**src/rtl/serial_adder_ctrl.sv**
```systemverilog
// serial_adder_ctrl: bit-serial add sequencer.
// One 1-bit full adder is reused over WIDTH clocks, LSB first. The result is
// {cout,sum} = a + b + cin.
//
// Ports:
//   clk, rst_n          clock; synchronous active-low reset
//   in_valid/in_ready   operand handshake; in_ready is high only in IDLE
//   a, b, cin           operands; captured on the accept edge
//   out_valid/out_ready result handshake; out_valid is high only in DONE
//   sum, cout           result; held stable while in DONE
//   busy                high while in RUN or DONE
module serial_adder_ctrl #(
  parameter int WIDTH = 8
) (
  input  logic             clk,
  input  logic             rst_n,
  input  logic             in_valid,
  output logic             in_ready,
  input  logic [WIDTH-1:0] a,
  input  logic [WIDTH-1:0] b,
  input  logic             cin,
  output logic             out_valid,
  input  logic             out_ready,
  output logic [WIDTH-1:0] sum,
  output logic             cout,
  output logic             busy
);

  localparam int CNT_W = (WIDTH > 1) ? $clog2(WIDTH) : 1;
  localparam logic [CNT_W-1:0] LAST = CNT_W'(WIDTH - 1);

  typedef enum logic [1:0] {
    IDLE = 2'b00,
    RUN  = 2'b01,
    DONE = 2'b10
  } state_t;

  state_t           state;
  state_t           state_nx;
  logic [CNT_W-1:0] cnt;
  logic [WIDTH-1:0] a_sh;
  logic [WIDTH-1:0] b_sh;
  logic [WIDTH-1:0] sum_r;
  logic             carry;
  logic             cout_r;
  logic             fa_sum;
  logic             fa_carry;
  logic             last_bit;

  // The shared 1-bit adder slice.
  assign fa_sum   = a_sh[0] ^ b_sh[0] ^ carry;
  assign fa_carry = (a_sh[0] & b_sh[0]) | (a_sh[0] & carry) | (b_sh[0] & carry);
  assign last_bit = (cnt == LAST);

  always_ff @(posedge clk) begin
    if (!rst_n) state <= IDLE;
    else        state <= state_nx;
  end

  always_comb begin
    state_nx  = state;
    in_ready  = 1'b0;
    out_valid = 1'b0;
    busy      = 1'b0;
    case (state)
      IDLE: begin
        in_ready = 1'b1;
        if (in_valid) state_nx = RUN;
      end
      RUN: begin
        busy = 1'b1;
        if (last_bit) state_nx = DONE;
      end
      DONE: begin
        busy      = 1'b1;
        out_valid = 1'b1;
        if (out_ready) state_nx = IDLE;
      end
      default: state_nx = IDLE;
    endcase
  end

  always_ff @(posedge clk) begin
    if (!rst_n) begin
      cnt    <= '0;
      a_sh   <= '0;
      b_sh   <= '0;
      sum_r  <= '0;
      carry  <= 1'b0;
      cout_r <= 1'b0;
    end else begin
      case (state)
        IDLE: begin
          if (in_valid) begin
            a_sh  <= a;
            b_sh  <= b;
            carry <= cin;
            cnt   <= '0;
          end
        end
        RUN: begin
          carry <= fa_carry;
          // The new sum bit enters at the MSB. Taking the shift through a
          // WIDTH+1 vector keeps this legal when WIDTH is 1.
          sum_r <= WIDTH'({fa_sum, sum_r} >> 1);
          a_sh  <= a_sh >> 1;
          b_sh  <= b_sh >> 1;
          // The counter wraps to 0 on the last bit, so it stays 0 when WIDTH is 1.
          cnt   <= last_bit ? '0 : cnt + CNT_W'(1);
          if (last_bit) cout_r <= fa_carry;
        end
        default: ;
      endcase
    end
  end

  assign sum  = sum_r;
  assign cout = cout_r;

endmodule

```
**config.mk**
```make
export PLATFORM = ihp-sg13g2
export DESIGN_NAME = serial_adder_ctrl
export DESIGN_NICKNAME = d
export VERILOG_FILES = /design/src/rtl/serial_adder_ctrl.sv
export SDC_FILE = /design/constraint.sdc
export NUM_CORES = 1
export LEC_CHECK = 0
export BUFFER_PORTS_ARGS = -buffer_cell sg13g2_buf_2
export CORE_MARGIN = 20
export CORE_UTILIZATION = 40
export DETAILED_ROUTE_END_ITERATION = 7
export PLACE_DENSITY = 0.58
export SLEW_MARGIN = 25
export SYNTH_ARGS = -nofsm -noshare
export SYNTH_HDL_FRONTEND = slang
export SYNTH_SLANG_ARGS = --single-unit
```
**constraint.sdc**
```tcl
create_clock -name clk -period 1.9 [get_ports clk]
set_input_delay 0.38 -clock clk [delete_from_list [all_inputs] [get_ports clk]]
set_output_delay 0.38 -clock clk [all_outputs]
set_load 0.01 [all_outputs]
```
**ihp-sg13g2_excerpts/config.mk**
```make
# From ihp-sg13g2/config.mk (excerpt)
# A value set with ?= is a default, which the design's own settings replace.
export DONT_USE_CELLS += \
sg13g2_lgcp_1 \
sg13g2_sighold \
sg13g2_slgcp_1 \
sg13g2_dfrbp_2
export CORE_MARGIN ?= 17.5
export PLACE_DENSITY ?= 0.65
export MIN_ROUTING_LAYER    ?= Metal2
export MAX_ROUTING_LAYER    ?= Metal5
```
**ihp-sg13g2_excerpts/tech.lef**
```lef
# From ihp-sg13g2/lef/sg13g2_tech.lef (excerpt)
LAYER Metal2
  TYPE ROUTING ;
  DIRECTION VERTICAL ;
  PITCH 0.48 ;
  WIDTH 0.20 ;
END Metal2
LAYER Metal3
  TYPE ROUTING ;
  DIRECTION HORIZONTAL ;
  PITCH 0.42 ;
  WIDTH 0.20 ;
END Metal3
LAYER Metal4
  TYPE ROUTING ;
  DIRECTION VERTICAL ;
  PITCH 0.48 ;
  WIDTH 0.20 ;
END Metal4
LAYER Metal5
  TYPE ROUTING ;
  DIRECTION HORIZONTAL ;
  PITCH 0.42 ;
  WIDTH 0.20 ;
END Metal5
# From ihp-sg13g2/lef/sg13g2_stdcell.lef (excerpt)
SITE CoreSite
  CLASS CORE ;
  SIZE 0.48 BY 3.78 ;
END CoreSite
```
**ihp-sg13g2_excerpts/setRC.tcl**
```tcl
# From ihp-sg13g2/setRC.tcl (excerpt)
# kohm/um and pF/um, for estimates until the routed wires are extracted.
set_layer_rc -layer Metal2 -resistance 2.53519E-03 -capacitance 1.69121E-04
set_layer_rc -layer Metal3 -resistance 1.54329E-03 -capacitance 1.82832E-04
set_layer_rc -layer Metal4 -resistance 6.31424E-04 -capacitance 1.66454E-04
set_layer_rc -layer Metal5 -resistance 6.84051E-04 -capacitance 8.57431E-05
set_wire_rc -signal -resistance 2.07259E-03 -capacitance 1.73072E-04
set_wire_rc -clock -resistance 2.48603E-03 -capacitance 1.44812E-04
```
**ihp-sg13g2_excerpts/cells.lib**
```liberty
/* Excerpt of the cell library that the flow read, with its values unchanged. It holds, for a
   selection of cell families, the type with the most instances after synthesis of run 1. Some cells
   of the worst setup path after synthesis of run 1 are included. Some of that path's arcs have
   their delay table, with only the index points near the path's slews and loads. Other cells,
   attributes and tables are omitted. */
/* ihp-sg13g2/lib/sg13g2_stdcell_typ_1p20V_25C.lib */
library (sg13g2_stdcell_typ_1p20V_25C) {
  delay_model : table_lookup;
  capacitive_load_unit (1,pf);
  leakage_power_unit : "1pW";
  time_unit : "1ns";
  voltage_unit : "1V";
  input_threshold_pct_fall : 50;
  input_threshold_pct_rise : 50;
  nom_temperature : 25;
  nom_voltage : 1.2;
  output_threshold_pct_fall : 50;
  output_threshold_pct_rise : 50;
  slew_lower_threshold_pct_fall : 20;
  slew_lower_threshold_pct_rise : 20;
  slew_upper_threshold_pct_fall : 80;
  slew_upper_threshold_pct_rise : 80;
  operating_conditions (sg13g2_stdcell_typ_1p20V_25C) {
    process : 1;
    temperature : 25;
    voltage : 1.2;
  }
  lu_table_template (TIMING_DELAY_7x7ds1) {
    variable_1 : input_net_transition;
    variable_2 : total_output_net_capacitance;
  }
  cell (sg13g2_and2_1) {
    area : 9.072;
    cell_leakage_power : 137.61;
    pin (X) {
      direction : "output";
      function : "(A*B)";
    }
    pin (A) {
      direction : "input";
      capacitance : 0.00254256;
      rise_capacitance : 0.00254437;
      fall_capacitance : 0.00254074;
    }
    pin (B) {
      direction : "input";
      capacitance : 0.00253612;
      rise_capacitance : 0.0025895;
      fall_capacitance : 0.00248274;
    }
  }
  cell (sg13g2_buf_1) {
    area : 7.2576;
    cell_leakage_power : 110.317;
    pin (X) {
      direction : "output";
      function : "A";
      timing () {
        related_pin : "A";
        timing_sense : positive_unate;
        timing_type : combinational;
        cell_rise (TIMING_DELAY_7x7ds1) {
          index_1 ("0.0186, 0.0966");
          index_2 ("0.001, 0.0234, 0.039");
          values ( \
            "0.0497009, 0.115315, 0.158891", \
            "0.0829743, 0.149228, 0.192875" \
          );
        }
      }
    }
    pin (A) {
      direction : "input";
      capacitance : 0.00226339;
      rise_capacitance : 0.00229273;
      fall_capacitance : 0.00223405;
    }
  }
  cell (sg13g2_dfrbpq_1) {
    area : 48.9888;
    cell_leakage_power : 510.516;
    pin (Q) {
      direction : "output";
      function : "IQ";
      timing () {
        related_pin : "CLK";
        timing_sense : non_unate;
        timing_type : rising_edge;
        cell_rise (TIMING_DELAY_7x7ds1) {
          index_1 ("0.0186, 0.0966");
          index_2 ("0.001, 0.0234");
          values ( \
            "0.156312, 0.221556", \
            "0.193883, 0.259702" \
          );
        }
      }
    }
    pin (CLK) {
      direction : "input";
      capacitance : 0.00276968;
      rise_capacitance : 0.00296935;
      fall_capacitance : 0.00253673;
    }
    pin (D) {
      direction : "input";
      capacitance : 0.00141962;
      rise_capacitance : 0.00140953;
      fall_capacitance : 0.00142972;
    }
    pin (RESET_B) {
      direction : "input";
      capacitance : 0.00508666;
      rise_capacitance : 0.00509659;
      fall_capacitance : 0.00507838;
    }
    ff (IQ,IQN) {
      clear : "RESET_B'";
      clocked_on : "CLK";
      next_state : "D";
    }
  }
  cell (sg13g2_mux2_1) {
    area : 18.144;
    cell_leakage_power : 246.339;
    pin (X) {
      direction : "output";
      function : "(!S*A0)+(S*A1)";
    }
    pin (A0) {
      direction : "input";
      capacitance : 0.00278055;
      rise_capacitance : 0.00282301;
      fall_capacitance : 0.00273808;
    }
    pin (A1) {
      direction : "input";
      capacitance : 0.00288461;
      rise_capacitance : 0.0029269;
      fall_capacitance : 0.00284232;
    }
    pin (S) {
      direction : "input";
      capacitance : 0.00505031;
      rise_capacitance : 0.00509659;
      fall_capacitance : 0.00500403;
    }
  }
  cell (sg13g2_nand2b_1) {
    area : 9.072;
    pin (Y) {
      direction : "output";
      function : "!(!A_N*B)";
      timing () {
        related_pin : "A_N";
        timing_sense : positive_unate;
        timing_type : combinational;
        cell_rise (TIMING_DELAY_7x7ds1) {
          index_1 ("0.0966, 0.174, 0.3294");
          index_2 ("0.001, 0.0234");
          values ( \
            "0.0854411, 0.151485", \
            "0.106475, 0.173123", \
            "0.136113, 0.205001" \
          );
        }
      }
    }
    pin (A_N) {
      direction : "input";
      capacitance : 0.00224218;
      rise_capacitance : 0.0022721;
      fall_capacitance : 0.00221226;
    }
    pin (B) {
      direction : "input";
      capacitance : 0.00302537;
      rise_capacitance : 0.00314371;
      fall_capacitance : 0.00290704;
    }
  }
  cell (sg13g2_nor2_1) {
    area : 7.2576;
    cell_leakage_power : 82.9235;
    pin (Y) {
      direction : "output";
      function : "!(A+B)";
    }
    pin (A) {
      direction : "input";
      capacitance : 0.00304068;
      rise_capacitance : 0.00301218;
      fall_capacitance : 0.00306918;
    }
    pin (B) {
      direction : "input";
      capacitance : 0.00291906;
      rise_capacitance : 0.00299277;
      fall_capacitance : 0.00284534;
    }
  }
  cell (sg13g2_nor2b_1) {
    area : 9.072;
    pin (Y) {
      direction : "output";
      function : "!(A+!B_N)";
      timing () {
        related_pin : "B_N";
        timing_sense : positive_unate;
        timing_type : combinational;
        cell_rise (TIMING_DELAY_7x7ds1) {
          index_1 ("0.0966, 0.174");
          index_2 ("0.001, 0.0234");
          values ( \
            "0.105429, 0.236985", \
            "0.126989, 0.258726" \
          );
        }
      }
    }
    pin (A) {
      direction : "input";
      capacitance : 0.00292348;
      rise_capacitance : 0.00299738;
      fall_capacitance : 0.00284958;
    }
    pin (B_N) {
      direction : "input";
      capacitance : 0.00226593;
      rise_capacitance : 0.00229613;
      fall_capacitance : 0.00223574;
    }
  }
}
```
## After elaboration in Yosys (flattened, before gate mapping)

Cells that the tools add are included.

| word-level totals | value |
|---|---|
| output and inout bits | 12 |
| register bits | 31 |

| cells by class | value |
|---|---|
| muxes and demuxes | 16 |
| eq/ne operators | 6 |
| reductions and logical operators | 6 |
| add/sub/neg operators | 1 |
| bitwise gates (word level) | 7 |

Operator list:

| operator | count |
|---|---|
| 8-bit case mux with 2 select lines | 2 |
| 8-bit 2-to-1 mux | 2 |
| 2-bit 2-to-1 mux | 3 |
| 3-bit 2-to-1 mux | 2 |
| 2-bit inequality test, second input constant | 3 |
| 2-bit case mux with 3 select lines | 1 |
| 3-bit case mux with 2 select lines | 1 |
| 1-bit 2-to-1 mux | 4 |
| 2-bit AND reduction | 2 |
| 3-bit by 1-bit adder with 3-bit output, second input constant | 1 |
| 1-bit AND | 3 |
| 3-bit == test, second input constant | 1 |
| 3-bit AND reduction | 1 |
| 2-bit by 1-bit == test with 1-bit output, second input constant | 1 |
| 2-bit == test, second input constant | 1 |
| 2-bit zero test | 1 |
| 1-bit OR | 2 |
| 1-bit case mux with 2 select lines | 1 |
| 2-bit nonzero test | 1 |
| 2-bit OR reduction | 1 |
| 1-bit XOR | 2 |

## Depth between registers and ports, before layout

Gate-level depths: netlist of run 1.

| logic depth | value |
|---|---|
| word-level depth | 4 |
| gate-level depth with buffers | 6 |

## Least setup slack after synthesis of run 1

No wires, ideal clock.

| timing | value |
|---|---|
| path kind | register to output |
| start point | reg state[1] |
| end point | out busy |
| stages on the path, launching flop included | 4 |
| buffers on the path | 1 |
| setup slack | 862 ps |
| required time | 1520 ps |
| arrival | 658 ps |
| cells stage by stage | dfrbpq_1 -> buf_1 -> nor2b_1 -> nand2b_1 |

| on the way | value |
|---|---|
| cells in the longest elaborated chain, start to end | 3 |
| elaborated cells on any way between the ends | 4 |

Ends and longest elaborated chain:

| element | line | RTL |
|---|---|---|
| start: declaration | 38 | `state_t state;` |
| start signal: assignment | 57 | `else state <= state_nx;` |
| 2-bit by 1-bit == test with 1-bit output or 2-bit == test (tied branches) | 65 | `case (state)` |
| 2-bit OR reduction (no line) (*) | -- |  |
| 1-bit 2-to-1 mux (*) | 65 |  |
| end: declaration | 26 | `output logic busy` |

Every way passes the cells marked *; elsewhere a longest branch is shown, timed or not.

## Worst setup path after layout of run 1

| timing | value |
|---|---|
| start point | reg state[0] |
| end point | out busy |

Same word-level chain as after synthesis.

## Cells and area after synthesis of run 1, for the excerpt's cell types

Cells by type:

| cell type | count | area (um^2) |
|---|---|---|
| mux2_1 | 38 | 689.5 |
| dfrbpq_1 | 31 | 1518.7 |
| and2_1 | 26 | 235.9 |
| nor2_1 | 7 | 50.8 |
| nor2b_1 | 6 | 54.4 |
| buf_1 | 5 | 36.3 |
| nand2b_1 | 2 | 18.1 |
| other types (18) | 34 | 375.4 |
| all cells | 149 | 2979.1 |

## Worst setup path after synthesis of run 1, arc by arc

No wires, ideal clock.

| launch | value |
|---|---|
| path kind | register to output |
| launch clock arrival | 0.0000 ns |

Arcs:

| cell type | arc | edge in and out | slew at the input (ns) | load (pF) | cell delay (ns) | output arrival (ns) |
|---|---|---|---|---|---|---|
| dfrbpq_1 | CLK to Q | rise to rise | 0.0000 | 0.0133 | 0.1832 | 0.1832 |
| buf_1 | A to X | rise to rise | 0.0644 | 0.0291 | 0.1512 | 0.3344 |
| nor2b_1 | B_N to Y | rise to rise | 0.1268 | 0.0154 | 0.1983 | 0.5326 |
| nand2b_1 | A_N to Y | rise to rise | 0.1440 | 0.0100 | 0.1250 | 0.6576 |

| at the end point | value |
|---|---|
| arrival | 0.6576 ns |
| required time | 1.5200 ns |
| setup slack | 0.8624 ns |

==> results of run 1 <==
[where the power goes]
part | switching, mW | internal, mW
clock network | 0.154 | 0.174
registers | 0.0139 | 0.919
logic | 0.0550 | 0.0792
total | 0.223 | 1.17
[layout make-up]
| type | count | area [µm²] |
|---|---|---|
| fill | 423 | 3580 |
| timing repair buffer | 42 | 362.9 |
| multi-input combinational | 105 | 1312 |
| sequential | 31 | 1519 |
| tie | 31 | 225.0 |
| inverter | 2 | 10.89 |
| clock buffer | 9 | 130.6 |
| clock inverter | 1 | 5.443 |
[kinds of logic after synthesis]
| logic type | share of synthesized area [%] |
|---|---|
| simple gates | 16.32 |
| mux | 23.14 |
| flops | 50.98 |
| buf+inv | 4.751 |
| compound gates | 3.588 |
| xor+xnor | 0.9745 |
| other cells | 0.2436 |
[state kept, by name, summed over array words and instances, names as in the netlist]
| name | count |
|---|---|
| b_sh | 8 |
| cout | 1 |
| sum | 8 |
| state | 2 |
| cnt | 3 |
| a_sh | 8 |
| carry | 1 |
[path summary, 6_finish.rpt]
path	endpoint	slack, ps
min reg2reg	sum[7]$_SDFFE_PN0P_	310
max	busy	610
min	sum[7]$_SDFFE_PN0P_	310
max reg2reg	a_sh[3]$_SDFFE_PN0P_	670
[layer usage]
metal / GRT usage [%] / routed length, µm / vias up / share of wire (%)
Metal2: 11.54 / 2714 / 451 / 55
Metal4: 0 / 60 / 0 / 1.2
Metal3: 7.072 / 2201 / 13 / 44
Metal5: 0 / 0 / - / 0
Metal1: - / - / 640 / -
[metrics by stage]
| stage | util, % | setup WS [ps] | power, mW | area [µm²] | hold slack, ps |
|---|---|---|---|---|---|
| finish | 49.90 | 605.3 | 1.396 | 3565 | 308.3 |
| CTS | 49.90 | 593.7 | 1.411 | 3565 | 309.6 |
| global placement | 47.99 | 683.2 | 1.074 | 3429 | 303.2 |
| floorplan | - | 862.4 | 1.049 | 3197 | 302.0 |
| global route | 49.90 | 518.2 | 1.452 | 3565 | 334.8 |
| detailed placement | 47.99 | 659.1 | 1.078 | 3429 | 299.3 |
[cell usage in the layout, fill, tap and decap left out]
| cell type | instances |
|---|---|
| mux2_1 | 38 |
| buf_2 | 32 |
| dfrbpq_1 | 31 |
| tiehi | 31 |
| and2_1 | 26 |
| buf_1 | 10 |
| buf_4 | 9 |
| nor2_1 | 7 |
| nor2b_1 | 6 |
| a22oi_1 | 4 |
| nand2_1 | 4 |
| o21ai_1 | 4 |
| inv_1 | 3 |
| a21oi_1 | 3 |
| nand2b_1 | 2 |
| nand3b_1 | 2 |
| nor2_2 | 2 |
| xor2_1 | 1 |
| xnor2_1 | 1 |
| nand3_1 | 1 |
| nor3_1 | 1 |
| nand4_1 | 1 |
| and3_1 | 1 |
| or2_1 | 1 |
[critical path: stages, from the launching register on]
cell	delay (ps)
dfrbpq_1	240
nand2b_1	260
nand2b_1	100
buf_2	110
==> reports/qor.tcl, run 1 <==
set qor(fmax_mhz) 772.4
set qor(power-per-cell-area_nw_per_um2) 391.6
set qor(design.core.area_um2) 7145
set qor(worst_skew_pair.late_latency_ps) 220
set qor(synth-seq-cells) 31
set qor(post_synth_instance_area_um2) 2979
set qor(worst_setup_path_startpoint) {state[0]$_SDFFE_PN0P_}
set qor(port_buffers) 32
set qor(placementRows) 22
set qor(tritoncts) {done}
set qor(fin_crit_ps) 1295
set qor(dr.first_iter.drc_count) 41
set qor(synthesis.yosys.warnings) 1
set qor(synth.cells.most_frequent) {mux2_1 (38), dfrbpq_1 (31), and2_1 (26)}
set qor(max-cap-violations) 0
set qor(antenna_found_initial) 0
set qor(synth_cell_type_count) 25
set qor(cts_max_path_buffers) 2
set qor(cts-htree-levels) 3
set qor(clkSlewWorstSetupHoldPaths_ps) 40
set qor(num_io_pins) 33
set qor(hold_viol) 0
set qor(globalplace.congestion) 0.5126
set qor(grt_start_max_net_pins) 9
set qor(routed-via-count) 1104
set qor(fin_nets) 243
set qor(top_cell_type_by_total_area_after_synthesis) {dfrbpq_1}
set qor(drv_fanout) 0
set qor(worst_r2r_startpoint) {state[1]$_SDFFE_PN0P_}
set qor(dp_hpwl_um) 3908
set qor(unrepaired_setup_endpoints_after_global_routing) {no}
set qor(yosysMostFrequentCell) {mux2_1}
set qor(syn-instance-count) 149
set qor(worst_hold_path.num_cells) 2
set qor(gr-total-overflow) 0
set qor(wl_um) 4977
set qor(numClockSinks) 31
set qor(diodes) 0
set qor(worst_ir_drop_vdd_mv) 6.816
set qor(worstPathMaxFanout) 8
set qor(netlist.area_leader.share_pct) 50.98
set qor(slew_violations) 0
set qor(cts-root-buf) {buf_4}
set qor(status) {complete, no violations}
set qor(final_antenna_net_count) 0
set qor(tap_cells) 0
set qor(layout.cells.non_filler) 221
set qor(end_kind) {output port}
set qor(synth_top_cells_by_area) {dfrbpq_1 (51%), mux2_1 (23%), and2_1 (7.9%), buf_8 (2.4%), nor2b_1 (1.8%)}
set qor(via_per_instance_ratio) 4.995
set qor(synth_flop_cell) {dfrbpq_1}
set qor(route.detailed.drc) 0
set qor(timing.setup.critical_path_class) {register to output port}
set qor(die_area_um2) 15950
set qor(grt_pass1_vias) 1204
set qor(rel_slew_slack_pct) 83.13
set qor(fin_tns_setup_ps) 0
set qor(post-place-cells) 211
set qor(synth_seq_area_share_pct) 50.98
set qor(final.setup_skew_ps) 6.186
set qor(detail_route.first_pass.iterations) 2
set qor(required_ps) 1520
set qor(number_of_buffers_inserted_for_hold_repair_after_clock_tree_synthesis) 0
set qor(hold_path.class) {register to register}
set qor(timing.final.crit_share_pct) 68.14
set qor(grt_total_usage_pct) 4.509
set qor(total_leakage_power_nw) 240.1
set qor(die_h_um) 126.3
set qor(cts_inserted_buffers) 9
set qor(crit_path_start_kind) {register}
set qor(wl_per_cell_um) 22.52
set qor(cts_post_setup_buffers_inserted) 0
set qor(r2r_cells) 5
set qor(number_of_gates_resized_after_cts) 0
set qor(finalSetupViolCount) 0
set qor(grt_pass1_wl_um) 7639
set qor(layout-drive-gt1-share_pct) 19.46
set qor(worst_slew_pin_slew_ps) 423.1
set qor(synthesis.area_per_instance_um2) 19.99
set qor(flow.area_growth_from_synthesis_pct) 19.67
set qor(worstPathArrival_ps) 910
set qor(timing.hold.worst.start) {sum[7]$_SDFFE_PN0P_}
set qor(fp.dieW_um) 126.3
set qor(start_util_pct) 41.70
(Power assumes the default switching activity.)
==> inputs of run 2 (changes only) <==
Clock period 1.9 ns to 1.26 ns, I/O delays scaled along.
==> run 2 against run 1 <==
Power up 51%; routed wire length down 0.60%; first-iteration DRC count unchanged; clock-buffer cell count unchanged; utilization up 0.94 points; register-to-register slack worse by 530 ps; hold slack worse by 90 ps; critical endpoint unchanged; largest power group unchanged.
==> reports/qor.tcl, run 2 (synthesis gave the netlist of run 1 again) <==
set qor(status) {complete, no violations} ;# unchanged
set qor(start_util_pct) 41.70 ;# unchanged
set qor(combined_area_of_the_multi_input_logic_cells_um2) 1312 ;# unchanged
set qor(dr.first_iter.drc_count) 41 ;# unchanged
set qor(final_antenna_net_count) 0 ;# unchanged
set qor(tap_cells) 0 ;# unchanged
set qor(number_of_buffers_inserted_for_hold_repair_after_clock_tree_synthesis) 0 ;# unchanged
set qor(worst_skew_pair.late_latency_ps) 220 ;# about the same
set qor(critical_path.top_delay_family) {simple AND/OR/NAND/NOR gates} ;# unchanged
set qor(drv_fanout) 0 ;# unchanged
set qor(fin_nets) 247 ;# was 243
set qor(end_kind) {output port} ;# unchanged
set qor(timing.critical_path.slowest_stage_cell) {dfrbpq_2} ;# was nand2b_1
set qor(gr-total-overflow) 0 ;# unchanged
set qor(power.total_mw) 2.111 ;# was 1.396 mW
set qor(unrepaired_setup_endpoints_after_global_routing) {no} ;# unchanged
set qor(slew_violations) 0 ;# unchanged
set qor(grt_pass1_wl_um) 7840 ;# was 7639 µm
set qor(clkSlewWorstSetupHoldPaths_ps) 40 ;# about the same
set qor(detail_route.first_pass.iterations) 4 ;# was 2
set qor(area.sequential_um2) 1520 ;# was 1519 µm²
set qor(fillers) 418 ;# was 423
set qor(numClockSinks) 31 ;# unchanged
set qor(placementRows) 22 ;# unchanged
set qor(worstPathArrival_ps) 920 ;# was 910 ps
set qor(holdWs_ps) 218.2 ;# was 308.3 ps
set qor(max-cap-violations) 0 ;# unchanged
set qor(route.detailed.drc) 0 ;# unchanged
set qor(num_io_pins) 33 ;# unchanged
set qor(timing.setup.critical_path_class) {register to output port} ;# unchanged
set qor(layout.cells.non_filler) 225 ;# was 221
set qor(antenna_found_initial) 0 ;# unchanged
set qor(final.setup_skew_ps) 3.324 ;# was 6.186 ps
set qor(worst_setup_path_startpoint) {state[1]$_SDFFE_PN0P_} ;# was state[0]$_SDFFE_PN0P_
set qor(timing.final.crit_share_pct) 93.24
set qor(crit_path_start_kind) {register} ;# unchanged
set qor(rel_slew_slack_pct) 92.46 ;# was 83.13%
set qor(design.core.area_um2) 7145 ;# unchanged
set qor(worst_ir_drop_vdd_mv) 3.807 ;# was 6.816 mV
set qor(crit_path_frequent_cell) {buf_2} ;# was nand2b_1
set qor(most_common_library_cell_in_the_layout_ignoring_fill_and_taps) {mux2_1} ;# unchanged
set qor(routed-via-count) 1138 ;# was 1104
set qor(worstPathMaxFanout) 8 ;# unchanged
set qor(wl_um) 4947 ;# was 4977 µm
set qor(fmax_mhz) 851.2
set qor(layout-drive-gt1-share_pct) 21.33 ;# was 19.46%
set qor(die_h_um) 126.3 ;# unchanged
set qor(timing.hold.worst.start) {rst_n} ;# was sum[7]$_SDFFE_PN0P_
set qor(critical_path.max_stage_delay_ps) 230 ;# was 260 ps
set qor(port_buffers) 32 ;# unchanged
set qor(cp_cell_sequence) {buf_2 -> nor2b_1 -> nand2b_1 -> buf_2} ;# was nand2b_1 -> nand2b_1 -> buf_2
set qor(cts-root-buf) {buf_4} ;# unchanged
set qor(flow.area_growth_from_synthesis_pct) 21.92 ;# was 19.67%
set qor(required_ps) 1010 ;# was 1520 ps
set qor(dr_wl_metal3_um) 2297 ;# was 2201 µm
set qor(wl_per_cell_um) 21.99 ;# was 22.52 µm
set qor(die_area_um2) 15950 ;# unchanged
set qor(layout_common_cells) {mux2_1 (38), buf_2 (34), tiehi (31)} ;# was mux2_1 (38), buf_2 (32), dfrbpq_1 (31), tiehi (31), and2_1 (26)
set qor(cts_inserted_buffers) 9 ;# unchanged
set qor(worst_r2r_startpoint) {state[1]$_SDFFE_PN0P_} ;# unchanged
set qor(via_per_instance_ratio) 5.058 ;# was 4.995
set qor(route.layer.metal2.wl_um) 2619 ;# was 2714 µm
set qor(power-per-cell-area_nw_per_um2) 581.0 ;# was 391.6 nW/µm²
set qor(diodes) 0 ;# unchanged
set qor(total_leakage_power_nw) 236.7 ;# was 240.1 nW
set qor(fp.dieW_um) 126.3 ;# unchanged
set qor(buf_inv_on_cp) 2 ;# was 1
set qor(grt_total_usage_pct) 4.592 ;# was 4.509%
set qor(grt_start_max_net_pins) 9 ;# unchanged
set qor(hold_viol) 0 ;# unchanged
set qor(post-place-cells) 214 ;# was 211
set qor(grt_pass1_vias) 1282 ;# was 1204
set qor(worst_slew_pin_slew_ps) 189.1 ;# was 423.1 ps
set qor(hold_path.class) {primary input to register} ;# was register to register
set qor(detailroute.wirelength.metal4_um) 31 ;# was 60 µm
set qor(cts-htree-levels) 3 ;# unchanged
set qor(globalplace.congestion) 0.5179 ;# was 0.5126
set qor(dp_hpwl_um) 3910 ;# was 3908 µm
set qor(finalSetupViolCount) 0 ;# unchanged
set qor(tritoncts) {done} ;# unchanged
set qor(fin_crit_ps) 1175
set qor(cts_max_path_buffers) 2 ;# unchanged
set qor(fin_tns_setup_ps) 0 ;# unchanged
run 2: final timing paths:
check / slack, ps / cells after the start / to
max: 90 / 4 / busy
min: 220 / 2 / cnt[0]$_SDFFE_PN0P_
max reg2reg: 140 / 6 / a_sh[2]$_SDFFE_PN0P_
min reg2reg: 310 / 2 / sum[7]$_SDFFE_PN0P_
run 2: metrics by stage:
stage | instance area, µm² | utilization, % | worst slack (ps)
floorplan | 3197 | - | 323.5
global placement | 3485 | 48.78 | 166.0
detailed placement | 3485 | 48.78 | 142.3
CTS | 3631 | 50.81 | 6.876
global route | 3632 | 50.84 | 9.173
finish | 3632 | 50.84 | 85.15
run 2: repair_timing:
item                                    in CTS  in global routing
cloned                                       0                  0
setup buffers                                1                  0
endpoints found under the setup margin       1                  2
resized for setup                            1                  1
run 2: power by group:
group          switching [mW]  internal, mW
Combinational          0.0845         0.129
Clock                   0.226         0.263
Sequential             0.0218          1.39
run 2: area by class of cell:
type | instances | area share, %
Sequential cell | 31 | 41.86
Multi-Input combinational cell | 105 | 36.11
Timing Repair Buffer | 46 | 11.79
Tie cell | 31 | 6.194
Clock buffer | 9 | 3.596
Inverter | 2 | 0.2997
Clock inverter | 1 | 0.1499
run 2: routing by layer:
metal / up-vias / global-route usage (%) / share of wire, %
Metal1: 649 / - / -
Metal2: 485 / 10.97 / 53
Metal3: 4 / 7.791 / 46
Metal4: 0 / 0 / 0.63
Metal5: - / 0 / 0
==> inputs of run 3 (changes only) <==
Settings changed: ABC_AREA set to 1, CELL_PAD_IN_SITES_DETAIL_PLACEMENT set to 0, CELL_PAD_IN_SITES_GLOBAL_PLACEMENT set to 2, CORE_ASPECT_RATIO set to 0.9, CORE_UTILIZATION 40 to 35, PLACE_DENSITY 0.58 to 0.77.
==> run 3 against run 2 <==
Non-clock buffer count is 1 higher; design area is 7.3% lower; first-iteration DRC count is 24% higher; synthesized area down 8.5%; largest cell class unchanged; hold slack gained 5.9 ps.
==> reports/qor.tcl, run 3 <==
set qor(detail_route.first_pass.iterations) 4 ;# unchanged
set qor(grt_pass1_wl_um) 7725 ;# was 7840 µm
set qor(holdWs_ps) 224.0 ;# was 218.2 ps
set qor(cp_cell_sequence) {inv_2 -> nor2_2 -> inv_1 -> nand2b_1 -> buf_2} ;# was buf_2 -> nor2b_1 -> nand2b_1 -> buf_2
set qor(synthesis.area_per_instance_um2) 16.03 ;# was 19.99 µm²
set qor(cts_inserted_buffers) 9 ;# unchanged
set qor(number_of_gates_resized_after_cts) 0 ;# was 1
set qor(route.detailed.drc) 0 ;# unchanged
set qor(antenna_found_initial) 0 ;# unchanged
set qor(required_ps) 1010 ;# about the same
set qor(fp.dieW_um) 133.0 ;# was 126.3 µm
set qor(final_antenna_net_count) 0 ;# unchanged
set qor(total_leakage_power_nw) 255.6 ;# was 236.7 nW
set qor(worst_ir_drop_vdd_mv) 5.095 ;# was 3.807 mV
set qor(timing.final.crit_share_pct) 81.79 ;# was 93.24%
set qor(max-cap-violations) 0 ;# unchanged
set qor(use_metal3_pct) 7.172 ;# was 7.791%
set qor(tap_cells) 0 ;# unchanged
set qor(status) {complete, no violations} ;# unchanged
set qor(dp_hpwl_um) 3855 ;# was 3910 µm
set qor(seq_power_share_pct) 67.3 ;# was 66.7%
set qor(dr.first_iter.drc_count) 51 ;# was 41
set qor(post_synth_instance_area_um2) 2725 ;# was 2979 µm²
set qor(power-per-cell-area_nw_per_um2) 640.4 ;# was 581.0 nW/µm²
set qor(worst_slew_pin_slew_ps) 197.0 ;# was 189.1 ps
set qor(clkSlewWorstSetupHoldPaths_ps) 40 ;# about the same
set qor(finalSetupViolCount) 0 ;# unchanged
set qor(fmax_mhz) 970.4 ;# was 851.2 MHz
set qor(fin_crit_ps) 1031 ;# was 1175 ps
set qor(critical_path.max_stage_delay_ps) 210 ;# was 230 ps
set qor(flow.area_growth_from_synthesis_pct) 23.57 ;# was 21.92%
set qor(netlist.area_leader.share_pct) 55.73 ;# was 50.98%
set qor(cts-root-buf) {buf_4} ;# unchanged
set qor(crit_path_start_kind) {register} ;# unchanged
set qor(drv_fanout) 0 ;# unchanged
set qor(num_io_pins) 33 ;# unchanged
set qor(placementRows) 21 ;# was 22
set qor(synth_cell_type_count) 19 ;# was 25
set qor(synth_top_cells_by_area) {dfrbpq_1 (56%), a21oi_1 (14%), o21ai_1 (8.7%), nor2b_1 (5.0%), nand2_1 (2.9%)} ;# was dfrbpq_1 (51%), mux2_1 (23%), and2_1 (7.9%), buf_8 (2.4%), nor2b_1 (1.8%)
set qor(layout-drive-gt1-share_pct) 19.11 ;# was 21.33%
set qor(grt_pass1_vias) 1359 ;# was 1282
set qor(layout_common_cells) {a21oi_1 (42), buf_2 (35), dfrbpq_1 (31), tiehi (31), o21ai_1 (26)} ;# was mux2_1 (38), buf_2 (34), tiehi (31)
set qor(grt_start_max_net_pins) 9 ;# unchanged
set qor(postLayoutCoreUtil_pct) 45.79 ;# was 50.84%
set qor(top_cell_type_by_total_area_after_synthesis) {dfrbpq_1} ;# unchanged
set qor(regToRegSetupSlack_ps) 250 ;# was 140 ps
set qor(worstPathArrival_ps) 780 ;# was 920 ps
set qor(rel_slew_slack_pct) 92.14 ;# was 92.46%
set qor(synth_seq_area_share_pct) 55.73 ;# was 50.98%
set qor(critical_path.top_delay_family) {buffers and inverters} ;# was simple AND/OR/NAND/NOR gates
set qor(wl_per_cell_um) 19.86 ;# was 21.99 µm
set qor(synth-seq-cells) 31 ;# unchanged
set qor(cts_max_path_buffers) 2 ;# unchanged
set qor(start_util_pct) 37.06 ;# was 41.70%
set qor(unrepaired_setup_endpoints_after_global_routing) {no} ;# unchanged
set qor(globalplace.congestion) 0.4913 ;# was 0.5179
set qor(fin_tns_setup_ps) 0 ;# unchanged
set qor(tritoncts) {done} ;# unchanged
set qor(die_h_um) 123.7 ;# was 126.3 µm
set qor(numClockSinks) 31 ;# unchanged
set qor(syn-instance-count) 170 ;# was 149
set qor(gr-total-overflow) 0 ;# unchanged
set qor(global_route.peak_usage_layer) {Metal2} ;# unchanged
set qor(worstPathMaxFanout) 5 ;# was 8
set qor(synthesis.yosys.warnings) 1 ;# unchanged
set qor(die_area_um2) 16460 ;# was 15950 µm²
set qor(power.total_mw) 2.156 ;# was 2.111 mW
set qor(fin_nets) 268 ;# was 247
set qor(routed-via-count) 1262 ;# was 1138
set qor(diodes) 0 ;# unchanged
set qor(slew_violations) 0 ;# unchanged
set qor(via_per_instance_ratio) 5.130 ;# was 5.058
set qor(worst_setup_path_startpoint) {state[0]$_SDFFE_PN0P_} ;# was state[1]$_SDFFE_PN0P_
set qor(final.setup_skew_ps) 4.679 ;# was 3.324 ps
set qor(synth_flop_cell) {dfrbpq_1} ;# unchanged
set qor(cts-htree-levels) 3 ;# unchanged
set qor(timing.hold.worst.start) {b[7]} ;# was rst_n
set qor(wl_um) 4886 ;# was 4947 µm
set qor(power_report.internal_total_mw) 1.772 ;# was 1.778 mW
set qor(hold_viol) 0 ;# unchanged
set qor(power_switching_uw) 384.2 ;# was 332.6 µW
set qor(synth.cells.most_frequent) {a21oi_1 (42), dfrbpq_1 (31), o21ai_1 (26)} ;# was mux2_1 (38), dfrbpq_1 (31), and2_1 (26)
set qor(worst_skew_pair.late_latency_ps) 220 ;# about the same
set qor(port_buffers) 32 ;# unchanged
set qor(worst_r2r_startpoint) {state[0]$_SDFFE_PN0P_} ;# was state[1]$_SDFFE_PN0P_
set qor(clock_power_share_pct) 23.0 ;# was 23.2%
set qor(cts_post_setup_buffers_inserted) 0 ;# was 1
set qor(timing.setup.critical_path_class) {register to output port} ;# unchanged
set qor(number_of_buffers_inserted_for_hold_repair_after_clock_tree_synthesis) 0 ;# unchanged
set qor(most_common_library_cell_in_the_layout_ignoring_fill_and_taps) {a21oi_1} ;# was mux2_1
set qor(grt_total_usage_pct) 4.387 ;# was 4.592%
set qor(logic_gate_share_of_total_power_pct) 9.8 ;# was 10.1%
set qor(design.core.area_um2) 7354 ;# was 7145 µm²
set qor(global_route.usage.metal4_pct) 0 ;# unchanged
set qor(end_kind) {output port} ;# unchanged
set qor(buf_inv_on_cp) 3 ;# was 2
set qor(yosysMostFrequentCell) {a21oi_1} ;# was mux2_1
set qor(hold_path.class) {primary input to register} ;# unchanged
set qor(timing.critical_path.slowest_stage_cell) {dfrbpq_1} ;# was dfrbpq_2
set qor(global_route.usage.metal2_pct) 10.80 ;# was 10.97%
set qor(switching_share_pct) 17.82 ;# was 15.76%
[run 3: cell count changes after synthesis, moves of 2 or more]
cell	before	now
a21oi_1	3	42
mux2_1	38	0
and2_1	26	0
o21ai_1	4	26
inv_1	2	13
nor2b_1	6	15
nand2_1	4	11
nand2b_1	2	5
a22oi_1	4	2
buf_2	1	3
buf_8	3	1
inv_2	0	2
[run 3: metal layers]
layer   up-vias  wire length, µm
Metal1      716                -
Metal2      538             2600
Metal3        8             2240
Metal4        0               45
Metal5        -                0
[run 3: final cells by class]
type	count	area (µm²)
clock buffers	9	130.6
clock inverters	1	5.443
fillers	479	3986
inverters	15	85.28
multi-input cells	112	997.9
flip-flops and latches	31	1519
tie cells	31	225.0
repair buffers	47	404.6
[run 3: power by group through the flow]
| stage | sequential, mW | clock (mW) | combinational, mW |
|---|---|---|---|
| final | 1.45 | 0.495 | 0.211 |
| after floorplan | 1.46 | 0 | 0.141 |
| after CTS | 1.45 | 0.510 | 0.213 |
| after global placement | 1.46 | 0 | 0.208 |
| after detailed placement | 1.46 | 0 | 0.212 |
| after global routing | 1.45 | 0.551 | 0.241 |
[run 3: final timing paths]
path,endpoint,cells after the start
worst max register to register,b_sh[1]$_SDFFE_PN0P_,7
worst min register to register,sum[5]$_SDFFE_PN0P_,2
worst min-delay path,b_sh[7]$_SDFFE_PN0P_,3
worst max-delay path,busy,5
[run 3: logic make-up after synthesis]
group / share of synthesized area [%]
AOI/OAI and AO/OA: 23.43
xor gates and xnor gates: 0.5326
buffers and inverters: 7.390
DFF: 55.73
other: 0.2663
and+or+nand+nor: 12.65
[run 3: stage by stage]
stage	setup slack, ps	instances	area [µm²]
after global placement	201.1	236	3231
after detailed placement	168.7	236	3231
after CTS	214.9	246	3368
after floorplan	452.2	200	2943
final	229.5	246	3368
after global routing	129.6	246	3368
[run 3: worst min-delay path, cell delays in order]
cell and delay, ps:
buf_2 60, a22oi_1 70, nor2_1 40
